==> src/rtl/i2c_accel_sequencer_pkg.sv <==
`default_nettype none
// ============================================================================
// Module   : i2c_accel_sequencer_pkg
// Purpose  : Shared definitions for the accelerometer I2C sequencer. Holds the
//            byte-engine command encodings, the accelerometer register
//            constants, the step bounds of each command sequence, the FSM
//            state type and the command record.
// Ports    : none (package)
// Revision : 1.0 - initial release
// ============================================================================
package i2c_accel_sequencer_pkg;

  // Byte-level engine command encodings
  localparam logic [1:0] OP_START = 2'd0;
  localparam logic [1:0] OP_WRITE = 2'd1;
  localparam logic [1:0] OP_READ  = 2'd2;
  localparam logic [1:0] OP_STOP  = 2'd3;

  // Accelerometer registers and configuration values
  localparam logic [7:0] REG_DATA_FORMAT = 8'h31;
  localparam logic [7:0] VAL_DATA_FORMAT = 8'h02;
  localparam logic [7:0] REG_POWER_CTL   = 8'h2D;
  localparam logic [7:0] VAL_POWER_CTL   = 8'h08;
  localparam logic [7:0] REG_DATAX0      = 8'h32;

  // Step bounds of the command sequences
  localparam logic [4:0] INIT_MID_STOP  = 5'd4;
  localparam logic [4:0] INIT_LAST_STEP = 5'd9;
  localparam logic [4:0] READ_LAST_STEP = 5'd11;

  typedef enum logic [2:0] {
    ST_IDLE       = 3'd0,
    ST_INIT       = 3'd1,
    ST_WAIT_TICK  = 3'd2,
    ST_READ_BURST = 3'd3,
    ST_ABORT      = 3'd4
  } state_e;

  typedef struct packed {
    logic [1:0] op;
    logic [7:0] data;
    logic       nack;
  } cmd_t;

endpackage
`default_nettype wire

==> src/rtl/i2c_accel_sequencer_timer.sv <==
`default_nettype none
// ============================================================================
// Module   : i2c_poll_timer
// Purpose  : POLL_DIV down-counter. A start pulse loads POLL_DIV-1; expired is
//            high in the POLL_DIV-th cycle after the start edge, so a consumer
//            that acts on expired leaves its wait state exactly POLL_DIV
//            cycles after entering it.
// Ports    : clk, rst      - clock, synchronous active-high reset
//            start         - (re)load the counter
//            expired       - count has reached zero
// Revision : 1.0 - initial release
// ============================================================================
module i2c_poll_timer #(
  parameter int POLL_DIV = 50000
) (
  input  logic clk,
  input  logic rst,
  input  logic start,
  output logic expired
);

  localparam int CW = $clog2(POLL_DIV + 1);

  logic [CW-1:0] cnt_q;
  logic [CW-1:0] cnt_d;

  always_comb begin
    cnt_d = cnt_q;
    if (start) begin
      cnt_d = CW'(POLL_DIV - 1);
    end else if (cnt_q != '0) begin
      cnt_d = cnt_q - 1'b1;
    end
  end

  always_ff @(posedge clk) begin
    if (rst) begin
      cnt_q <= '0;
    end else begin
      cnt_q <= cnt_d;
    end
  end

  assign expired = (cnt_q == '0) && !start;

endmodule
`default_nettype wire

==> src/rtl/i2c_accel_sequencer.sv <==
`default_nettype none
// ============================================================================
// Module   : i2c_accel_sequencer
// Purpose  : Drives a byte-level I2C engine to configure a 3-axis
//            accelerometer and then poll its six data registers every
//            POLL_DIV cycles. Write NACKs abort the transaction with a STOP.
// Ports    : clk, rst                       - clock, sync active-high reset
//            enable                         - run init then polling
//            cmd_valid/ready/op/data/nack   - command to the byte engine
//            rsp_valid/data/ack             - engine completion
//            axis_x/y/z, sample_valid       - latest sample and update pulse
//            init_done, nack_err, err_count - status
// Revision : 1.0 - initial release
// ============================================================================
module i2c_accel_sequencer
  import i2c_accel_sequencer_pkg::*;
#(
  parameter logic [6:0] SLAVE_ADDR = 7'h1D,
  parameter int         POLL_DIV   = 50000
) (
  input  logic        clk,
  input  logic        rst,
  input  logic        enable,
  output logic        cmd_valid,
  input  logic        cmd_ready,
  output logic [1:0]  cmd_op,
  output logic [7:0]  cmd_data,
  output logic        cmd_nack,
  input  logic        rsp_valid,
  input  logic [7:0]  rsp_data,
  input  logic        rsp_ack,
  output logic [15:0] axis_x,
  output logic [15:0] axis_y,
  output logic [15:0] axis_z,
  output logic        sample_valid,
  output logic        init_done,
  output logic        nack_err,
  output logic [7:0]  err_count
);

  localparam logic [7:0] ADDR_WR = {SLAVE_ADDR, 1'b0};
  localparam logic [7:0] ADDR_RD = {SLAVE_ADDR, 1'b1};

  // Command table: what to present for a given state and step.
  function automatic cmd_t cmd_lookup(input state_e st, input logic [4:0] step);
    cmd_t c;
    c = '{op: OP_STOP, data: 8'h00, nack: 1'b0};
    if (st == ST_INIT) begin
      case (step)
        5'd0, 5'd5: c.op = OP_START;
        5'd1, 5'd6: begin c.op = OP_WRITE; c.data = ADDR_WR;         end
        5'd2:       begin c.op = OP_WRITE; c.data = REG_DATA_FORMAT; end
        5'd3:       begin c.op = OP_WRITE; c.data = VAL_DATA_FORMAT; end
        5'd7:       begin c.op = OP_WRITE; c.data = REG_POWER_CTL;   end
        5'd8:       begin c.op = OP_WRITE; c.data = VAL_POWER_CTL;   end
        default:    c.op = OP_STOP;
      endcase
    end else if (st == ST_READ_BURST) begin
      case (step)
        5'd0, 5'd3: c.op = OP_START;
        5'd1:       begin c.op = OP_WRITE; c.data = ADDR_WR;    end
        5'd2:       begin c.op = OP_WRITE; c.data = REG_DATAX0; end
        5'd4:       begin c.op = OP_WRITE; c.data = ADDR_RD;    end
        5'd5, 5'd6, 5'd7, 5'd8, 5'd9: c.op = OP_READ;
        5'd10:      begin c.op = OP_READ; c.nack = 1'b1; end
        default:    c.op = OP_STOP;
      endcase
    end
    return c;
  endfunction

  state_e      state_q, state_d;
  logic [4:0]  step_q, step_d;
  logic        busy_q, busy_d;
  logic        cmd_valid_q, cmd_valid_d;
  logic [1:0]  cmd_op_q, cmd_op_d;
  logic [7:0]  cmd_data_q, cmd_data_d;
  logic        cmd_nack_q, cmd_nack_d;
  logic [47:0] shadow_q, shadow_d;
  logic [15:0] axis_x_q, axis_x_d;
  logic [15:0] axis_y_q, axis_y_d;
  logic [15:0] axis_z_q, axis_z_d;
  logic        sample_valid_q, sample_valid_d;
  logic        init_done_q, init_done_d;
  logic        nack_err_q, nack_err_d;
  logic [7:0]  err_count_q, err_count_d;

  logic        timer_start;
  logic        timer_expired;
  logic        issue;
  logic        rsp_done;
  logic [4:0]  last_step;
  cmd_t        nxt;

  i2c_poll_timer #(
    .POLL_DIV (POLL_DIV)
  ) u_timer (
    .clk     (clk),
    .rst     (rst),
    .start   (timer_start),
    .expired (timer_expired)
  );

  always_comb begin
    state_d        = state_q;
    step_d         = step_q;
    busy_d         = busy_q;
    cmd_valid_d    = cmd_valid_q;
    cmd_op_d       = cmd_op_q;
    cmd_data_d     = cmd_data_q;
    cmd_nack_d     = cmd_nack_q;
    shadow_d       = shadow_q;
    axis_x_d       = axis_x_q;
    axis_y_d       = axis_y_q;
    axis_z_d       = axis_z_q;
    sample_valid_d = 1'b0;
    init_done_d    = init_done_q;
    nack_err_d     = 1'b0;
    err_count_d    = err_count_q;
    timer_start    = 1'b0;
    issue          = 1'b0;
    nxt            = '0;
    rsp_done       = busy_q && rsp_valid;
    last_step      = (state_q == ST_INIT) ? INIT_LAST_STEP : READ_LAST_STEP;

    if (cmd_valid_q && cmd_ready) begin
      cmd_valid_d = 1'b0;
      busy_d      = 1'b1;
    end
    if (rsp_done) begin
      busy_d = 1'b0;
    end

    case (state_q)
      ST_IDLE: begin
        if (enable) begin
          if (init_done_q) begin
            state_d     = ST_WAIT_TICK;
            timer_start = 1'b1;
          end else begin
            state_d = ST_INIT;
            step_d  = 5'd0;
            issue   = 1'b1;
          end
        end
      end

      ST_WAIT_TICK: begin
        if (!enable) begin
          state_d = ST_IDLE;
        end else if (timer_expired) begin
          state_d = ST_READ_BURST;
          step_d  = 5'd0;
          issue   = 1'b1;
        end
      end

      ST_INIT, ST_READ_BURST: begin
        if (rsp_done) begin
          if (cmd_op_q == OP_WRITE && !rsp_ack) begin
            nack_err_d = 1'b1;
            if (err_count_q != 8'hFF) begin
              err_count_d = err_count_q + 8'd1;
            end
            state_d = ST_ABORT;
            step_d  = 5'd0;
            issue   = 1'b1;
          end else begin
            // Bytes shift in from the top, so after six reads the first
            // byte (X_L) sits in the lowest byte lane.
            if (cmd_op_q == OP_READ) begin
              shadow_d = {rsp_data, shadow_q[47:8]};
            end
            if (step_q == last_step) begin
              step_d = 5'd0;
              if (state_q == ST_INIT) begin
                init_done_d = 1'b1;
              end else begin
                axis_x_d       = shadow_q[15:0];
                axis_y_d       = shadow_q[31:16];
                axis_z_d       = shadow_q[47:32];
                sample_valid_d = 1'b1;
              end
              if (enable) begin
                state_d     = ST_WAIT_TICK;
                timer_start = 1'b1;
              end else begin
                state_d = ST_IDLE;
              end
            end else if (state_q == ST_INIT && step_q == INIT_MID_STOP && !enable) begin
              // First config transaction closed with STOP; stop here.
              step_d  = 5'd0;
              state_d = ST_IDLE;
            end else begin
              step_d = step_q + 5'd1;
              issue  = 1'b1;
            end
          end
        end
      end

      ST_ABORT: begin
        // Step 0: STOP outstanding. Step 1: backoff before retrying init.
        if (step_q == 5'd0) begin
          if (rsp_done) begin
            if (!enable) begin
              state_d = ST_IDLE;
            end else if (init_done_q) begin
              state_d     = ST_WAIT_TICK;
              timer_start = 1'b1;
            end else begin
              step_d      = 5'd1;
              timer_start = 1'b1;
            end
          end
        end else begin
          if (!enable) begin
            state_d = ST_IDLE;
            step_d  = 5'd0;
          end else if (timer_expired) begin
            state_d = ST_INIT;
            step_d  = 5'd0;
            issue   = 1'b1;
          end
        end
      end

      default: begin
        state_d = ST_IDLE;
        step_d  = 5'd0;
      end
    endcase

    if (issue) begin
      nxt         = cmd_lookup(state_d, step_d);
      cmd_valid_d = 1'b1;
      cmd_op_d    = nxt.op;
      cmd_data_d  = nxt.data;
      cmd_nack_d  = nxt.nack;
    end
  end

  always_ff @(posedge clk) begin
    if (rst) begin
      state_q        <= ST_IDLE;
      step_q         <= 5'd0;
      busy_q         <= 1'b0;
      cmd_valid_q    <= 1'b0;
      cmd_op_q       <= 2'd0;
      cmd_data_q     <= 8'd0;
      cmd_nack_q     <= 1'b0;
      shadow_q       <= '0;
      axis_x_q       <= 16'd0;
      axis_y_q       <= 16'd0;
      axis_z_q       <= 16'd0;
      sample_valid_q <= 1'b0;
      init_done_q    <= 1'b0;
      nack_err_q     <= 1'b0;
      err_count_q    <= 8'd0;
    end else begin
      state_q        <= state_d;
      step_q         <= step_d;
      busy_q         <= busy_d;
      cmd_valid_q    <= cmd_valid_d;
      cmd_op_q       <= cmd_op_d;
      cmd_data_q     <= cmd_data_d;
      cmd_nack_q     <= cmd_nack_d;
      shadow_q       <= shadow_d;
      axis_x_q       <= axis_x_d;
      axis_y_q       <= axis_y_d;
      axis_z_q       <= axis_z_d;
      sample_valid_q <= sample_valid_d;
      init_done_q    <= init_done_d;
      nack_err_q     <= nack_err_d;
      err_count_q    <= err_count_d;
    end
  end

  assign cmd_valid    = cmd_valid_q;
  assign cmd_op       = cmd_op_q;
  assign cmd_data     = cmd_data_q;
  assign cmd_nack     = cmd_nack_q;
  assign axis_x       = axis_x_q;
  assign axis_y       = axis_y_q;
  assign axis_z       = axis_z_q;
  assign sample_valid = sample_valid_q;
  assign init_done    = init_done_q;
  assign nack_err     = nack_err_q;
  assign err_count    = err_count_q;

endmodule
`default_nettype wire
==> config.mk <==
export PLATFORM = ihp-sg13g2
export DESIGN_NAME = i2c_accel_sequencer
export DESIGN_NICKNAME = d
export VERILOG_FILES = /design/src/rtl/i2c_accel_sequencer_pkg.sv /design/src/rtl/i2c_accel_sequencer_timer.sv /design/src/rtl/i2c_accel_sequencer.sv
export SDC_FILE = /design/constraint.sdc
export NUM_CORES = 1
export LEC_CHECK = 0
export CAP_MARGIN = 30
export CORE_MARGIN = 22
export CORE_UTILIZATION = 55
export DETAILED_ROUTE_END_ITERATION = 8
export DONT_BUFFER_PORTS = 1
export PLACE_DENSITY = 0.74
export SLEW_MARGIN = 20
export SYNTH_ARGS = -nofsm -noshare
export SYNTH_HDL_FRONTEND = slang
export SYNTH_SLANG_ARGS = --single-unit
==> constraint.sdc <==
create_clock -name clk -period 2.2 [get_ports clk]
set_clock_uncertainty 0.1 [all_clocks]
set_input_delay 0.11 -clock clk [delete_from_list [all_inputs] [get_ports clk]]
set_output_delay 0.11 -clock clk [all_outputs]
set_load 0.05 [all_outputs]
# Yosys cells after proc, flatten, opt, wreduce, memory -nomap -nowiden
# Index checks and enable logic that the tools add are counted.
word_totals:
  regBits: 144
  inputBits: 14
  output_inout_bits: 71
  wordCells: 141
classes:
  n_addsub: 3
  eq_ne: 21
  n_mux: 64
  bitwise_logic: 5
  n_reduce_logical: 31
op_table:
  columns: ["op", "n"]
  rows:
  - ["two-way mux 5 bit", 13]
  - ["two-way mux 3 bit", 13]
  - ["two-way mux 16 bit", 2]
  - ["case mux 6 bit (5 select lines)", 1]
  - ["== test 5 x 3 -> 1 bit (second input constant)", 5]
  - ["two-way mux 1 bit", 23]
  - ["case mux 5 bit (4 select lines)", 1]
  - ["case mux 6 bit (3 select lines)", 1]
  - ["logical NOT 16 bit", 1]
  - ["nonzero test 16 bit", 1]
  - ["subtractor 16 x 1 -> 16 bit (second input constant)", 1]
  - ["== test 5 x 4 -> 1 bit (second input constant)", 3]
  - ["case mux 3 bit (4 select lines)", 1]
  - ["OR reduction 2 bit", 6]
  - ["OR reduction 6 bit", 2]
  - ["two-way mux 11 bit", 1]
  - ["== test 5 x 2 -> 1 bit (second input constant)", 2]
  - ["logical NOT 5 bit", 2]
  - ["two-way mux 10 bit", 1]
  - ["AND reduction 5 bit", 2]
  - ["== test 3 x 2 -> 1 bit (second input constant)", 3]
  - ["adder 8 x 1 -> 8 bit (second input constant)", 1]
  - ["inequality test 8 bit (second input constant)", 1]
  - ["AND reduction 4 bit", 2]
  - ["19 further kinds", 35]

# Logic depth before layout (Yosys ltp)
# Gate-level depths: netlist of the first run.
depth:
  word_depth: 18
  ltp_mapped: 13
  depth_no_buf: 9

# Modules after synthesis
# A second synthesis of the first run with hierarchy kept.
unflattened:
  cells_unflattened: 794
  hier_area_um2: 12836.7
by_module_without_submodules:
  columns: ["module", "instances", "cells_per_inst", "area_per_inst_um2"]
  rows:
  - ["i2c_accel_sequencer", 1, 696, 11252.8]
  - ["i2c_poll_timer", 1, 98, 1583.9]

# Least setup slack after synthesis of the first run
# OpenSTA, ideal clock, no wires.
synth_path:
  path_kind: "flip-flop to flip-flop"
  start: "register cmd_op_q[0] (netlist: cmd_op[0])"
  end: "register cmd_op_q[0] (netlist: cmd_op[0])"
  setup_time_ns: 0.119
  arrival_time_ns: 1.713
  t_required_ns: 1.981
  path_slack_ns: 0.268
  path_stages_with_launch: 13
  n_path_buf: 3
  synth_period_minus_slack_ns: 1.932
  cell_sequence: "dfrbpq_1 > inv_1 > nor3_1 > nor4_2 > a221oi_1 > buf_4 > or3_1 > buf_8 > and4_1 > buf_8 > and3_2 > o21ai_1 > a21o_1"
synth_between:
  elab_chain_cells: 16
  word_cells_on_any_way: 50
  classes_between: "eq/ne: 13; mux: 28; reduce/logical: 9"
synth_rtl:
  columns: ["element", "line_no", "rtl"]
  rows:
  - ["start, declared", "i2c_accel_sequencer.sv:76", "logic [1:0] cmd_op_q, cmd_op_d;"]
  - ["start signal, assigned", "i2c_accel_sequencer.sv:265", "cmd_op_q <= cmd_op_d;"]
  - ["== test 2 x 1 -> 1 bit *", "i2c_accel_sequencer.sv:160", "if (cmd_op_q == OP_WRITE && !rsp_ack) begin"]
  - ["logical AND 1 bit *", "i2c_accel_sequencer.sv:160", null]
  - ["two-way mux 1 bit", "i2c_accel_sequencer.sv:160", null]
  - ["two-way mux 1 bit", "i2c_accel_sequencer.sv:159", "if (rsp_done) begin"]
  - ["case mux 1 bit (3 select lines)", "i2c_accel_sequencer.sv:134", "case (state_q)"]
  - ["logical NOT 1 bit", "i2c_accel_sequencer_timer.sv:44", "assign expired = (cnt_q == '0) && !start;"]
  - ["logical AND 1 bit", "i2c_accel_sequencer_timer.sv:44", null]
  - ["two-way mux 5 bit", "i2c_accel_sequencer.sv:151, i2c_accel_sequencer.sv:220", null]
  - ["two-way mux 5 bit", "i2c_accel_sequencer.sv:217", "if (!enable) begin"]
  - ["two-way mux 5 bit", "i2c_accel_sequencer.sv:204", "if (step_q == 5'd0) begin"]
  - ["case mux 5 bit (4 select lines)", "i2c_accel_sequencer.sv:134", null]
  - ["== test 5 x 4 -> 1 bit, or another cell as far along", "i2c_accel_sequencer.sv:59", "case (step)"]
  - ["OR reduction 6 bit (no line), or another cell as far along", null, null]
  - ["case mux 2 bit (3 select lines)", "i2c_accel_sequencer.sv:59", null]
  - ["two-way mux 11 bit", "i2c_accel_sequencer.sv:58", "end else if (st == ST_READ_BURST) begin"]
  - ["two-way mux 10 bit", "i2c_accel_sequencer.sv:48", "if (st == ST_INIT) begin"]
# Every way passes the cells marked *; elsewhere a longest branch is shown, timed or not.
# A chain may end at the register's enable or synchronous reset.

# Worst setup path after layout of the first run
layout_path:
  start: "register state_q[0]"
  end: "register axis_z_q[12] (netlist: axis_z[12])"
layout_between:
  elab_chain_cells: 4
  word_cells_on_any_way: 7
  classes_between: "eq/ne: 3; mux: 1; bitwise: 1; reduce/logical: 2"
layout_rtl:
  columns: ["element", "line_no", "rtl"]
  rows:
  - ["start, declared", "i2c_accel_sequencer.sv:72", "state_e state_q, state_d;"]
  - ["start signal, assigned", "i2c_accel_sequencer.sv:261", "state_q <= state_d;"]
  - ["== test 3 x 1 -> 1 bit", "i2c_accel_sequencer.sv:124, i2c_accel_sequencer.sv:134, i2c_accel_sequencer.sv:176", null]
  - ["two-way mux 2 bit", "i2c_accel_sequencer.sv:124", "last_step = (state_q == ST_INIT) ? INIT_LAST_STEP : READ_LAST_STEP;"]
  - ["== test 5 x 4 -> 1 bit", "i2c_accel_sequencer.sv:174", "if (step_q == last_step) begin"]
  - ["AND reduction 5 bit (no line) *", null, null]
  - ["end signal, assigned", "i2c_accel_sequencer.sv:271", "axis_z_q <= axis_z_d;"]
  - ["end, declared", "i2c_accel_sequencer.sv:82", "logic [15:0] axis_z_q, axis_z_d;"]
# Marked as above.

==> results of run 1 <==
cell families after synthesis:
kind of cell              Yosys count  synth area share (%)
and+or+nand+nor                   379                  24.3
AOI/OAI and AO/OA                 186                  14.2
DFF                               142                  53.9
buffers and inverters              83                  5.74
xor gates and xnor gates           14                  1.58
other                               2                 0.113
muxes                               1                 0.141
sequential cells by signal, indices dropped and copies added, names as in the netlist, 2 cells and up:
name	cells
u_timer.cnt_q	16
err_count	8
axis_x	16
axis_z	16
state_q	3
cmd_op	2
step_q	5
cmd_data	6
shadow_q	48
axis_y	16
Yosys cell counts (5+ instances only):
cell type and instances:
a21o_1 10, a21oi_1 136, a221oi_1 17, a22oi_1 5
and2_1 14, buf_1 46, buf_4 6, buf_8 7
dfrbpq_1 142, inv_1 19, nand2_1 224, nand2b_1 13
nand3_1 11, nand4_1 9, nor2_1 45, nor2b_1 5
nor3_1 18, o21ai_1 17, or4_1 5, xnor2_1 7
xor2_1 7
final cells by class:
type,instances,area (µm²)
Tie cell,144,1050
Clock inverter,14,76.2
Timing Repair Buffer,125,1290
Fill cell,1112,6900
Multi-Input combinational cell,580,5200
Inverter,19,103
Clock buffer,49,1500
Sequential cell,142,6960
per-stage QoR:
step	utilization (%)	hold WS, ns	instances	area (µm²)	total power, mW
3_3_place_gp	59.2	0.111	936	13700	4.30
4_1_cts	68.9	0.00673	1039	15900	7.53
2_1_floorplan	-	0.116	949	13900	4.23
5_1_grt	70.1	0.0281	1073	16200	7.82
6_report	70.1	0.0234	1073	16200	7.58
3_5_place_dp	59.2	0.116	936	13700	4.30
power by group through the flow:
stage / Combinational (mW) / Clock [mW] / Sequential (mW)
floorplan: 0.478 / 0 / 3.75
global placement: 0.533 / 0 / 3.76
detailed placement: 0.536 / 0 / 3.77
CTS: 0.657 / 3.13 / 3.74
global route: 0.812 / 3.26 / 3.75
finish: 0.738 / 3.11 / 3.74
timing repair:
item	in CTS	in global routing
setup endpoints to repair	0	24
resized for setup	0	9
hold buffers	40	0
endpoints found under the hold margin	142	0
setup buffers	0	16
worst paths after layout:
path	depth (start not counted)	to
setup / recovery	10	axis_z[12]
hold / removal	5	state_q[2]
setup reg to reg	10	axis_z[12]
hold reg to reg	2	axis_x[5]
worst register-to-register path, stage delays in order (launching register included):
cell and delay [ns]:
dfrbpq_1 0.23, nor2b_2 0.18, nand3_1 0.15, a21o_2 0.22
nor3_1 0.13, buf_4 0.16, buf_2 0.13, buf_2 0.14
nand2_1 0.07, a21oi_1 0.07, dlygate4sd3_1 0.38
routing by layer:
layer   up-vias  track usage (%)
Metal4        6            0.529
Metal2     2735             21.3
Metal1     3214                -
Metal3      142             13.4
Metal5        -                0
==> metrics.txt, run 1 <==
cell leakage power=522 nW; CP Capture Type=register; max-cap violations=0; Largest delay share family, worst path=buffers and inverters; CP arrival=roughly 2.2 ns; most used cell, CP=buf_2; vias=6097; post-route setup slack=0.120 ns; WL final=25500 µm; post-route minimum period=2.08 ns; flop2flop setup slack=0.12 ns; Die Area=0.0389 mm²; RD Place Congestion=between 0.5 and 0.6; Tcrit/Tclk final=94.5%; Cells after Synth=roughly 800; DRC=0; internal power=6.18 mW; Yosys warnings=1; sequential share of the synthesized area=approximately 54%; Worst Tran Pin Value=~0.32 ns; Synth-to-Final Area Change=25.5%; Yosys top cell area share=53.9%; Switching Fraction=18.5%; DR WL Metal4=912 µm; GR Util All Layers=8.57%; worst skew pair latency=0.37 ns; Max-slew headroom=87.1%; max-fanout violation count=1; synth unique cells=42; Metal3 WL post-DR=11100 µm; Clock Power Share=41.0%; proportion of layout cells with a drive suffix above 1=7.64%; setup violators final=0; register share of total power=roughly half; status=complete, but fails checks; Max Clock Freq=0.481 GHz; CTS Buffer Depth=3; beginning of the worst hold path=enable; Nets=1075; Worst setup SP type=register; cell area after synthesis=0.0129 mm²; CTS tree=built; WS Path Type=reg2reg; GRT overflow=0; total CTS buffers=between 40 and 50; Comb pwr share=9.7%; Hold Crit Class=in2reg; most common cell after layout, fill and taps aside=nand2_1; Crit Path Max Fanout=8; Worst-path clk slew=0.03 ns; Antenna Cells=0; clk sink count=approximately 140; core area=0.0231 mm²; DR top layer=Metal5; synthesized flop and latch total=around 140; Final Hold Fails=0; Metal2 wire length=13400 µm; DRT iter0 DRCs=388; power density over the cells=469 mW/mm²; CP required=between 2 and 2.5 ns; worst vdd ir=0.0589 V; DR pass1 iterations=4; Largest stage delay, worst path=0.38 ns; initial antenna violation count=0; failing checks=fanout limit; I/O Pins=85; first-pass GRT wire length=38900 µm; die height=between 150 and 200 µm; Cell Rows=40; TAP cells=0; main area contributors after synthesis=dfrbpq_1 (54%), nand2_1 (13%), a21oi_1 (9.6%), buf_1 (2.6%), nor2_1 (2.5%); vias per cell=5.68; net switching power figure=1.40 mW; final setup TNS=0 ns; max-slew violation count=0; average size of a mapped cell=about 16 µm²; dpl hpwl=17400 µm; DR WL/cell=23.7 µm; post-route ant nets=0; I/O Buffers=0; Initial Utilization=55.9%; CTS HTree Levels=5; RSZ-0062 raised after global routing=false; CP Buf/Inv Count=4; worst r2r src=state_q[0]; largest net degree at the start of global routing=108; top_reg_cell synth=dfrbpq_1; Worst Setup SP=state_q[0]; pre-CTS setup slack=0.124 ns; cell chain of the critical path=nor2b_2 -> nand3_1 -> a21o_2 -> nor3_1 -> buf_4 -> buf_2 -> buf_2 -> nand2_1 -> a21oi_1 -> dlygate4sd3_1; vias in the first global route=6029; CTS root buf=buf_8; Slowest-stage cell, CP=dlygate4sd3_1; commonest cells after routing, fill and taps aside=nand2_1 (224), dfrbpq_1 (142), tiehi (142), a21oi_1 (136), buf_1 (75); Synth area leader=dfrbpq_1; Die X-Extent=197 µm
Note: power is estimated with default switching activity, not from simulation.
==> inputs of run 2 (changes only) <==
BUFFER_PORTS_ARGS = -buffer_cell sg13g2_buf_2   (was not set)
CORE_UTILIZATION = 53   (was 55)
DONT_BUFFER_PORTS = not set   (was 1)
PLACE_DENSITY = 0.78   (was 0.74)
clock period = 1.8 ns   (was 2.2 ns; I/O delays follow)
==> run 2 against run 1 <==
Compared with the run above:
- the run ends with fanout limit, setup timing unresolved
- sequential power increased by 21%
- via count increased by 11%
- final area increased by 7.8%
- critical path depth increased by 1
- die area increased by 2.9%
- fmax increased by 7.6%
- sequential share of layout area decreased by 3.0 points
- cell count increased by 14%
- core utilization increased by 2.3 points
- total power increased by 25%
- clock power increased by 22%
==> metrics.txt, run 2 (same netlist as run 1, synthesis figures left out) <==
status=complete, but fails checks (unchanged); failing checks=fanout limit, setup timing (was fanout limit); Max-slew headroom=90.1% (was 87.1%); max FFs per register=48 (unchanged); Die X-Extent=200 µm (was 197 µm); multi-input logic area=0.00529 mm² (was 0.00520 mm²); TAP cells=0 (unchanged); proportion of layout cells with a drive suffix above 1=17.3% (was 7.64%); RSZ-0062 raised after global routing=true (was false); initial antenna violation count=0 (unchanged); I/O Pins=85 (unchanged); post-route ant nets=0 (unchanged); CP arrival=2.08 ns (was 2.23 ns); WS Path Type=reg2reg (unchanged); Worst-path clk slew=0.03 ns (about the same); Max Clock Freq=0.517 GHz (was 0.481 GHz); Slowest-stage cell, CP=or4_1 (was dlygate4sd3_1); filler cell count=1076 (was 1112); most used cell, CP=a221oi_1 (was buf_2); total CTS buffers=49 (unchanged); Initial Utilization=53.5% (was 55.9%); Cells after DPL=1106 (was 936); worst skew pair latency=0.37 ns (about the same); CP required=1.95 ns (was 2.35 ns); beginning of the worst hold path=enable (unchanged); final core occ=72.4% (was 70.1%); Hold Crit Depth=4 (was 5); Post-Layout Cell Count=1226 (was 1073); GRT overflow=0 (unchanged); vias per cell=5.53 (was 5.68); post-route setup slack=-0.133 ns (was 0.120 ns); worst hold endpoint=u_timer.cnt_q[6] (was state_q[2]); core area=0.0241 mm² (was 0.0231 mm²); worst r2r path cells=11 (was 10); Largest delay share family, worst path=simple AND/OR/NAND/NOR gates (was buffers and inverters); CTS HTree Levels=5 (unchanged); Largest stage delay, worst path=0.22 ns (was 0.38 ns); cell chain of the critical path=nor4_2 -> nand2_2 -> or4_1 -> a221oi_1 -> buf_4 -> or3_1 -> buf_1 -> and4_2 -> and2_1 -> a221oi_1 -> a21o_1 (was nor2b_2 -> nand3_1 -> a21o_2 -> nor3_1 -> buf_4 -> buf_2 -> buf_2 -> nand2_1 -> a21oi_1 -> dlygate4sd3_1); Worst Tran Pin Value=0.249 ns (was 0.324 ns); setup violators final=9 (was 0); Antenna Cells=0 (unchanged); CP Capture Type=register (unchanged); I/O Buffers=82 (was 0); Worst setup SP type=register (unchanged); CP Buf/Inv Count=2 (was 4); worst vdd ir=0.0145 V (was 0.0589 V); power density over the cells=542 mW/mm² (was 469 mW/mm²); cell leakage power=538 nW (was 522 nW); Crit Path Max Fanout=6 (was 8); Tcrit/Tclk final=107% (was 94.5%); worst r2r src=u_timer.cnt_q[9] (was state_q[0]); placed cell areas=0.0152 mm² (was 0.0137 mm²); max-cap violations=0 (unchanged); Cell Rows=41 (was 40); Synth-to-Final Area Change=35.2% (was 25.5%); Die Area=0.0400 mm² (was 0.0389 mm²); max-slew violation count=0 (unchanged); flop2flop setup slack=-0.13 ns (was 0.12 ns); commonest cells after routing, fill and taps aside=nand2_1 (223), buf_1 (151), tiehi (142), dfrbpq_1 (134), a21oi_1 (130) (was nand2_1 (224), dfrbpq_1 (142), tiehi (142), a21oi_1 (136), buf_1 (75)); FF+latch area=0.00697 mm² (was 0.00696 mm²); clk sink count=142 (unchanged); Most flops, register=shadow_q (unchanged); CTS root buf=buf_8 (unchanged); DRC=0 (unchanged); max-fanout violation count=1 (unchanged); vias=6774 (was 6097); CTS tree=built (unchanged); DR pass1 iterations=4 (unchanged); GR Util All Layers=8.99% (was 8.57%); most common cell after layout, fill and taps aside=nand2_1 (unchanged); WL final=26800 µm (was 25500 µm); dpl hpwl=19500 µm (was 17400 µm); Final Hold Fails=0 (unchanged); Nets=1228 (was 1075); die height=200 µm (was 197 µm); Design Area, Final=0.0174 mm² (was 0.0162 mm²); RD Place Congestion=0.522 (was 0.537); first-pass GRT wire length=42000 µm (was 38900 µm); Hold Crit Class=in2reg (unchanged); DR WL/cell=21.8 µm (was 23.7 µm); CTS Buffer Depth=3 (unchanged); vias in the first global route=6743 (was 6029); post-route minimum period=1.93 ns (was 2.08 ns); DRT iter0 DRCs=425 (was 388); largest net degree at the start of global routing=17 (was 108); worst hold margin=0.0475 ns (was 0.0234 ns); FF-to-FF End=cmd_op[0] (was axis_z[12])
==> run 2: cell count changes in the layout (fill, tap and decap cells not counted), moves of 3 or more <==
cell / before / now
buf_2: 9 / 103
dlygate4sd3_1: 40 / 11
buf_4: 1 / 7
nor3_2: 1 / 4
a21oi_1: 136 / 130
a21oi_2: 0 / 6
dfrbpq_1: 142 / 134
dfrbpq_2: 0 / 8
nor3_1: 18 / 15
buf_8: 33 / 39
buf_1: 75 / 151
==> run 2: what timing repair did <==
| item | 4_1_cts | 5_1_grt |
|---|---|---|
| endpoints found under the setup margin | 9 | 27 |
| resized for setup | 8 | 25 |
| hold endpoints to repair | 33 | 0 |
| hold buffers | 11 | 0 |
| pin swaps | 19 | 22 |
| setup buffers | 20 | 27 |
==> run 2: worst max path at each step <==
stage | start | end | slack [ns] | cells past startpoint
3_5_place_dp | u_timer.cnt_q[1] | cmd_op[0] | -0.09 | 10
3_3_place_gp | step_q[4] | cmd_op[1] | -0.07 | 10
2_1_floorplan | u_timer.cnt_q[5] | cmd_op[0] | -0.05 | 12
5_1_grt | step_q[4] | cmd_data[4] | -0.23 | 12
4_1_cts | u_timer.cnt_q[8] | cmd_data[0] | -0.04 | 10
6_report | u_timer.cnt_q[9] | cmd_op[0] | -0.13 | 11
==> run 2: power breakdown <==
group	internal (mW)	total, mW	switching [mW]
clock	2.65	3.80	1.15
sequential	4.48	4.54	0.0598
combinational	0.476	1.10	0.624
==> run 2: stage by stage <==
stage | total power [mW] | setup WS [ns] | setup TNS (ns)
4_1_cts | 9.28 | -0.0374 | -0.130
5_1_grt | 9.74 | -0.230 | -1.99
6_report | 9.45 | -0.133 | -0.913
3_5_place_dp | 5.44 | -0.0858 | -0.450
2_1_floorplan | 5.19 | -0.0457 | -0.0460
3_3_place_gp | 5.42 | -0.0691 | -0.244
==> run 2: worst reg2reg max path, stage by stage, from the launching register on <==
cell	delay, ns
dfrbpq_1	0.18
nor4_2	0.19
nand2_2	0.10
or4_1	0.22
a221oi_1	0.13
buf_4	0.16
or3_1	0.13
buf_1	0.09
and4_2	0.19
and2_1	0.12
a221oi_1	0.07
a21o_1	0.13
==> run 2: area by class of cell <==
cell class,count,area share [%]
clock buffer,49,8.62
multi-input combinational,580,30.3
inverter,19,0.614
tie,144,5.99
clock inverter,14,0.437
timing repair buffer,278,14.1
sequential,142,40.0
==> run 2: metal layers <==
metal | part of all wire (%) | track usage, % | wire [µm] | vias up
Metal5 | 0 | 0 | 0 | -
Metal4 | 3.8 | 0.0225 | 1030 | 0
Metal3 | 43 | 14.1 | 11500 | 188
Metal2 | 53 | 22.8 | 14200 | 3068
Metal1 | - | - | - | 3518
==> inputs of run 3 (changes only) <==
GPL_TIMING_DRIVEN = 0   (was not set)
==> run 3 against run 2 <==
Compared with the run above:
- the flow still finishes with violations (fanout limit, setup timing)
- count of clock-buffer cells in the layout is the same
- sequential power about the same
- non-clock buffer count down 29
- clock power is essentially flat
- fmax is 5.3% lower
- flip-flop and latch count did not move
- register-to-register slack got worse by 0.11 ns
- critical path type unchanged
- critical endpoint is now cmd_data[3]
- largest power group unchanged
==> metrics.txt, run 3 (same netlist as run 1, synthesis figures left out) <==
failing checks=fanout limit, setup timing (unchanged); Worst Tran Pin Value=0.308 ns (was 0.249 ns); proportion of layout cells with a drive suffix above 1=20.0% (was 17.3%); Largest delay share family, worst path=simple AND/OR/NAND/NOR gates (unchanged); DR pass1 iterations=5 (was 4); clk sink count=142 (unchanged); cell chain of the critical path=inv_1 -> nor3_1 -> nor4_2 -> a221oi_1 -> buf_4 -> or3_1 -> buf_8 -> buf_1 -> and2_2 -> xnor2_1 -> buf_1 -> o21ai_1 -> a21o_1 (was nor4_2 -> nand2_2 -> or4_1 -> a221oi_1 -> buf_4 -> or3_1 -> buf_1 -> and4_2 -> and2_1 -> a221oi_1 -> a21o_1); largest net degree at the start of global routing=17 (unchanged); DRC=0 (unchanged); RSZ-0062 raised after global routing=true (unchanged); CP Buf/Inv Count=5 (was 2); Antenna Cells=0 (unchanged); RD Place Congestion=0.505 (was 0.522); post-route ant nets=0 (unchanged); Max Clock Freq=0.490 GHz (was 0.517 GHz); die height=200 µm (unchanged); CTS HTree Levels=5 (unchanged); Tcrit/Tclk final=113% (was 107%); dpl hpwl=21000 µm (was 19500 µm); Worst-path clk slew=0.03 ns (about the same); Max-slew headroom=87.7% (was 90.1%); DR WL Metal4=1980 µm (was 1030 µm); worst vdd ir=0.0131 V (was 0.0145 V); commonest cells after routing, fill and taps aside=nand2_1 (218), tiehi (142), a21oi_1 (130), dfrbpq_1 (128), buf_1 (108) (was nand2_1 (223), buf_1 (151), tiehi (142), dfrbpq_1 (134), a21oi_1 (130)); Slowest-stage cell, CP=nor3_1 (was or4_1); Cell Rows=41 (unchanged); Design Power=9.30 mW (was 9.45 mW); Hold Crit Class=in2reg (unchanged); GRT overflow=0 (unchanged); most used cell, CP=buf_1 (was a221oi_1); max-cap violations=0 (unchanged); Nets=1199 (was 1228); first-pass GRT wire length=44100 µm (was 42000 µm); Post-Layout Cell Count=1197 (was 1226); WL final=29200 µm (was 26800 µm); CP arrival=2.19 ns (was 2.08 ns); core area=0.0241 mm² (unchanged); TAP cells=0 (unchanged); total CTS buffers=49 (unchanged); CP required=1.95 ns (about the same); CTS Buffer Depth=3 (unchanged); max FFs per register=48 (unchanged); DRT iter0 DRCs=506 (was 425); max-slew violation count=0 (unchanged); vias=6885 (was 6774); final setup TNS=-1.77 ns (was -0.913 ns); post-route setup slack=-0.242 ns (was -0.133 ns); most common cell after layout, fill and taps aside=nand2_1 (unchanged); Initial Utilization=53.5% (unchanged); I/O Buffers=81 (was 82); Metal3 WL post-DR=12100 µm (was 11500 µm); worst skew pair latency=0.37 ns (about the same); post-route minimum period=2.04 ns (was 1.93 ns); Die Area=0.0400 mm² (unchanged); setup violators final=9 (unchanged); vias per cell=5.75 (was 5.53); worst hold margin=0.100 ns (was 0.0475 ns); Crit Path Max Fanout=6 (unchanged); Die X-Extent=200 µm (unchanged); CTS tree=built (unchanged); DR WL/cell=24.4 µm (was 21.8 µm); Synth-to-Final Area Change=35.8% (was 35.2%); CP Capture Type=register (unchanged); power density over the cells=531 mW/mm² (was 542 mW/mm²); cell leakage power=546 nW (was 538 nW); WS Path Type=reg2reg (unchanged); Metal2 wire length=15100 µm (was 14200 µm); initial antenna violation count=0 (unchanged); Largest stage delay, worst path=0.26 ns (was 0.22 ns); Most flops, register=shadow_q (unchanged); Cells after DPL=1069 (was 1106); I/O Pins=85 (unchanged); CTS root buf=buf_8 (unchanged); Worst setup SP type=register (unchanged); vias in the first global route=6635 (was 6743); GR Util All Layers=9.65% (was 8.99%); status=complete, but fails checks (unchanged); Final Hold Fails=0 (unchanged); max-fanout violation count=1 (unchanged)
[run 3: changes by cell type in the layout (fill, tap and decap cells not counted), moves of 2 or more]
cell and delta:
dfrbpq_1 -6, and2_2 +2, and2_1 -2, dlygate4sd3_1 +3
nand2_2 +5, buf_2 -2, nor2_2 +5, nor2_1 -5
nand2_1 -5, buf_8 +13, buf_1 -43, dfrbpq_2 +6
[run 3: layout make-up]
class                      count  area (µm²)
buffer                        55         601
clock buffer                  49        1500
clock inverter                14        76.2
fill                        1030        6590
inverter                      19         107
multi-input combinational    580        5320
sequential                   142        6980
tie                          144        1050
timing repair buffer         194        1880
[run 3: path summary, 6_finish.rpt]
check,from,end,slack [ns],depth (start not counted)
hold reg to reg,shadow_q[3],axis_x[3],0.19,2
setup reg to reg,cmd_op[0],cmd_data[3],-0.24,13
setup / recovery,cmd_op[0],cmd_data[3],-0.24,13
hold / removal,enable,state_q[2],0.10,6
[run 3: per-layer routing]
layer | global-route usage [%] | share of wire, % | vias to the layer above
Metal1 | - | - | 3459
Metal2 | 24.9 | 52 | 3104
Metal3 | 14.5 | 41 | 316
Metal4 | 0.474 | 6.8 | 6
Metal5 | 0 | 0.13 | -
[run 3: power by group]
part | internal, mW | switching (mW)
Sequential | 4.49 | 0.0824
Combinational | 0.412 | 0.517
Clock | 2.66 | 1.14
Total | 7.55 | 1.74
[run 3: worst min-delay path: cells and delay by family]
family                 cells  cell delay [ns]
AND/OR/NAND/NOR            1             0.04
AO/OA/AOI/OAI              3             0.26
buffers and inverters      2             0.14
[run 3: through the flow]
stage	utilization, %	instance area (µm²)	worst slack [ns]
finish	72.7	17500	-0.242
global route	72.7	17500	-0.367
CTS	71.3	17200	-0.174
detailed placement	62.1	15000	-0.629
global placement	60.9	14700	-0.263
floorplan	-	14000	-0.0457
[run 3: timing repair]
action,4_1_cts,5_1_grt
resized for setup,52,41
setup endpoints to repair,88,81
setup buffers,37,23
pin swaps,31,35
hold buffers,14,0
endpoints found under the hold margin,17,0
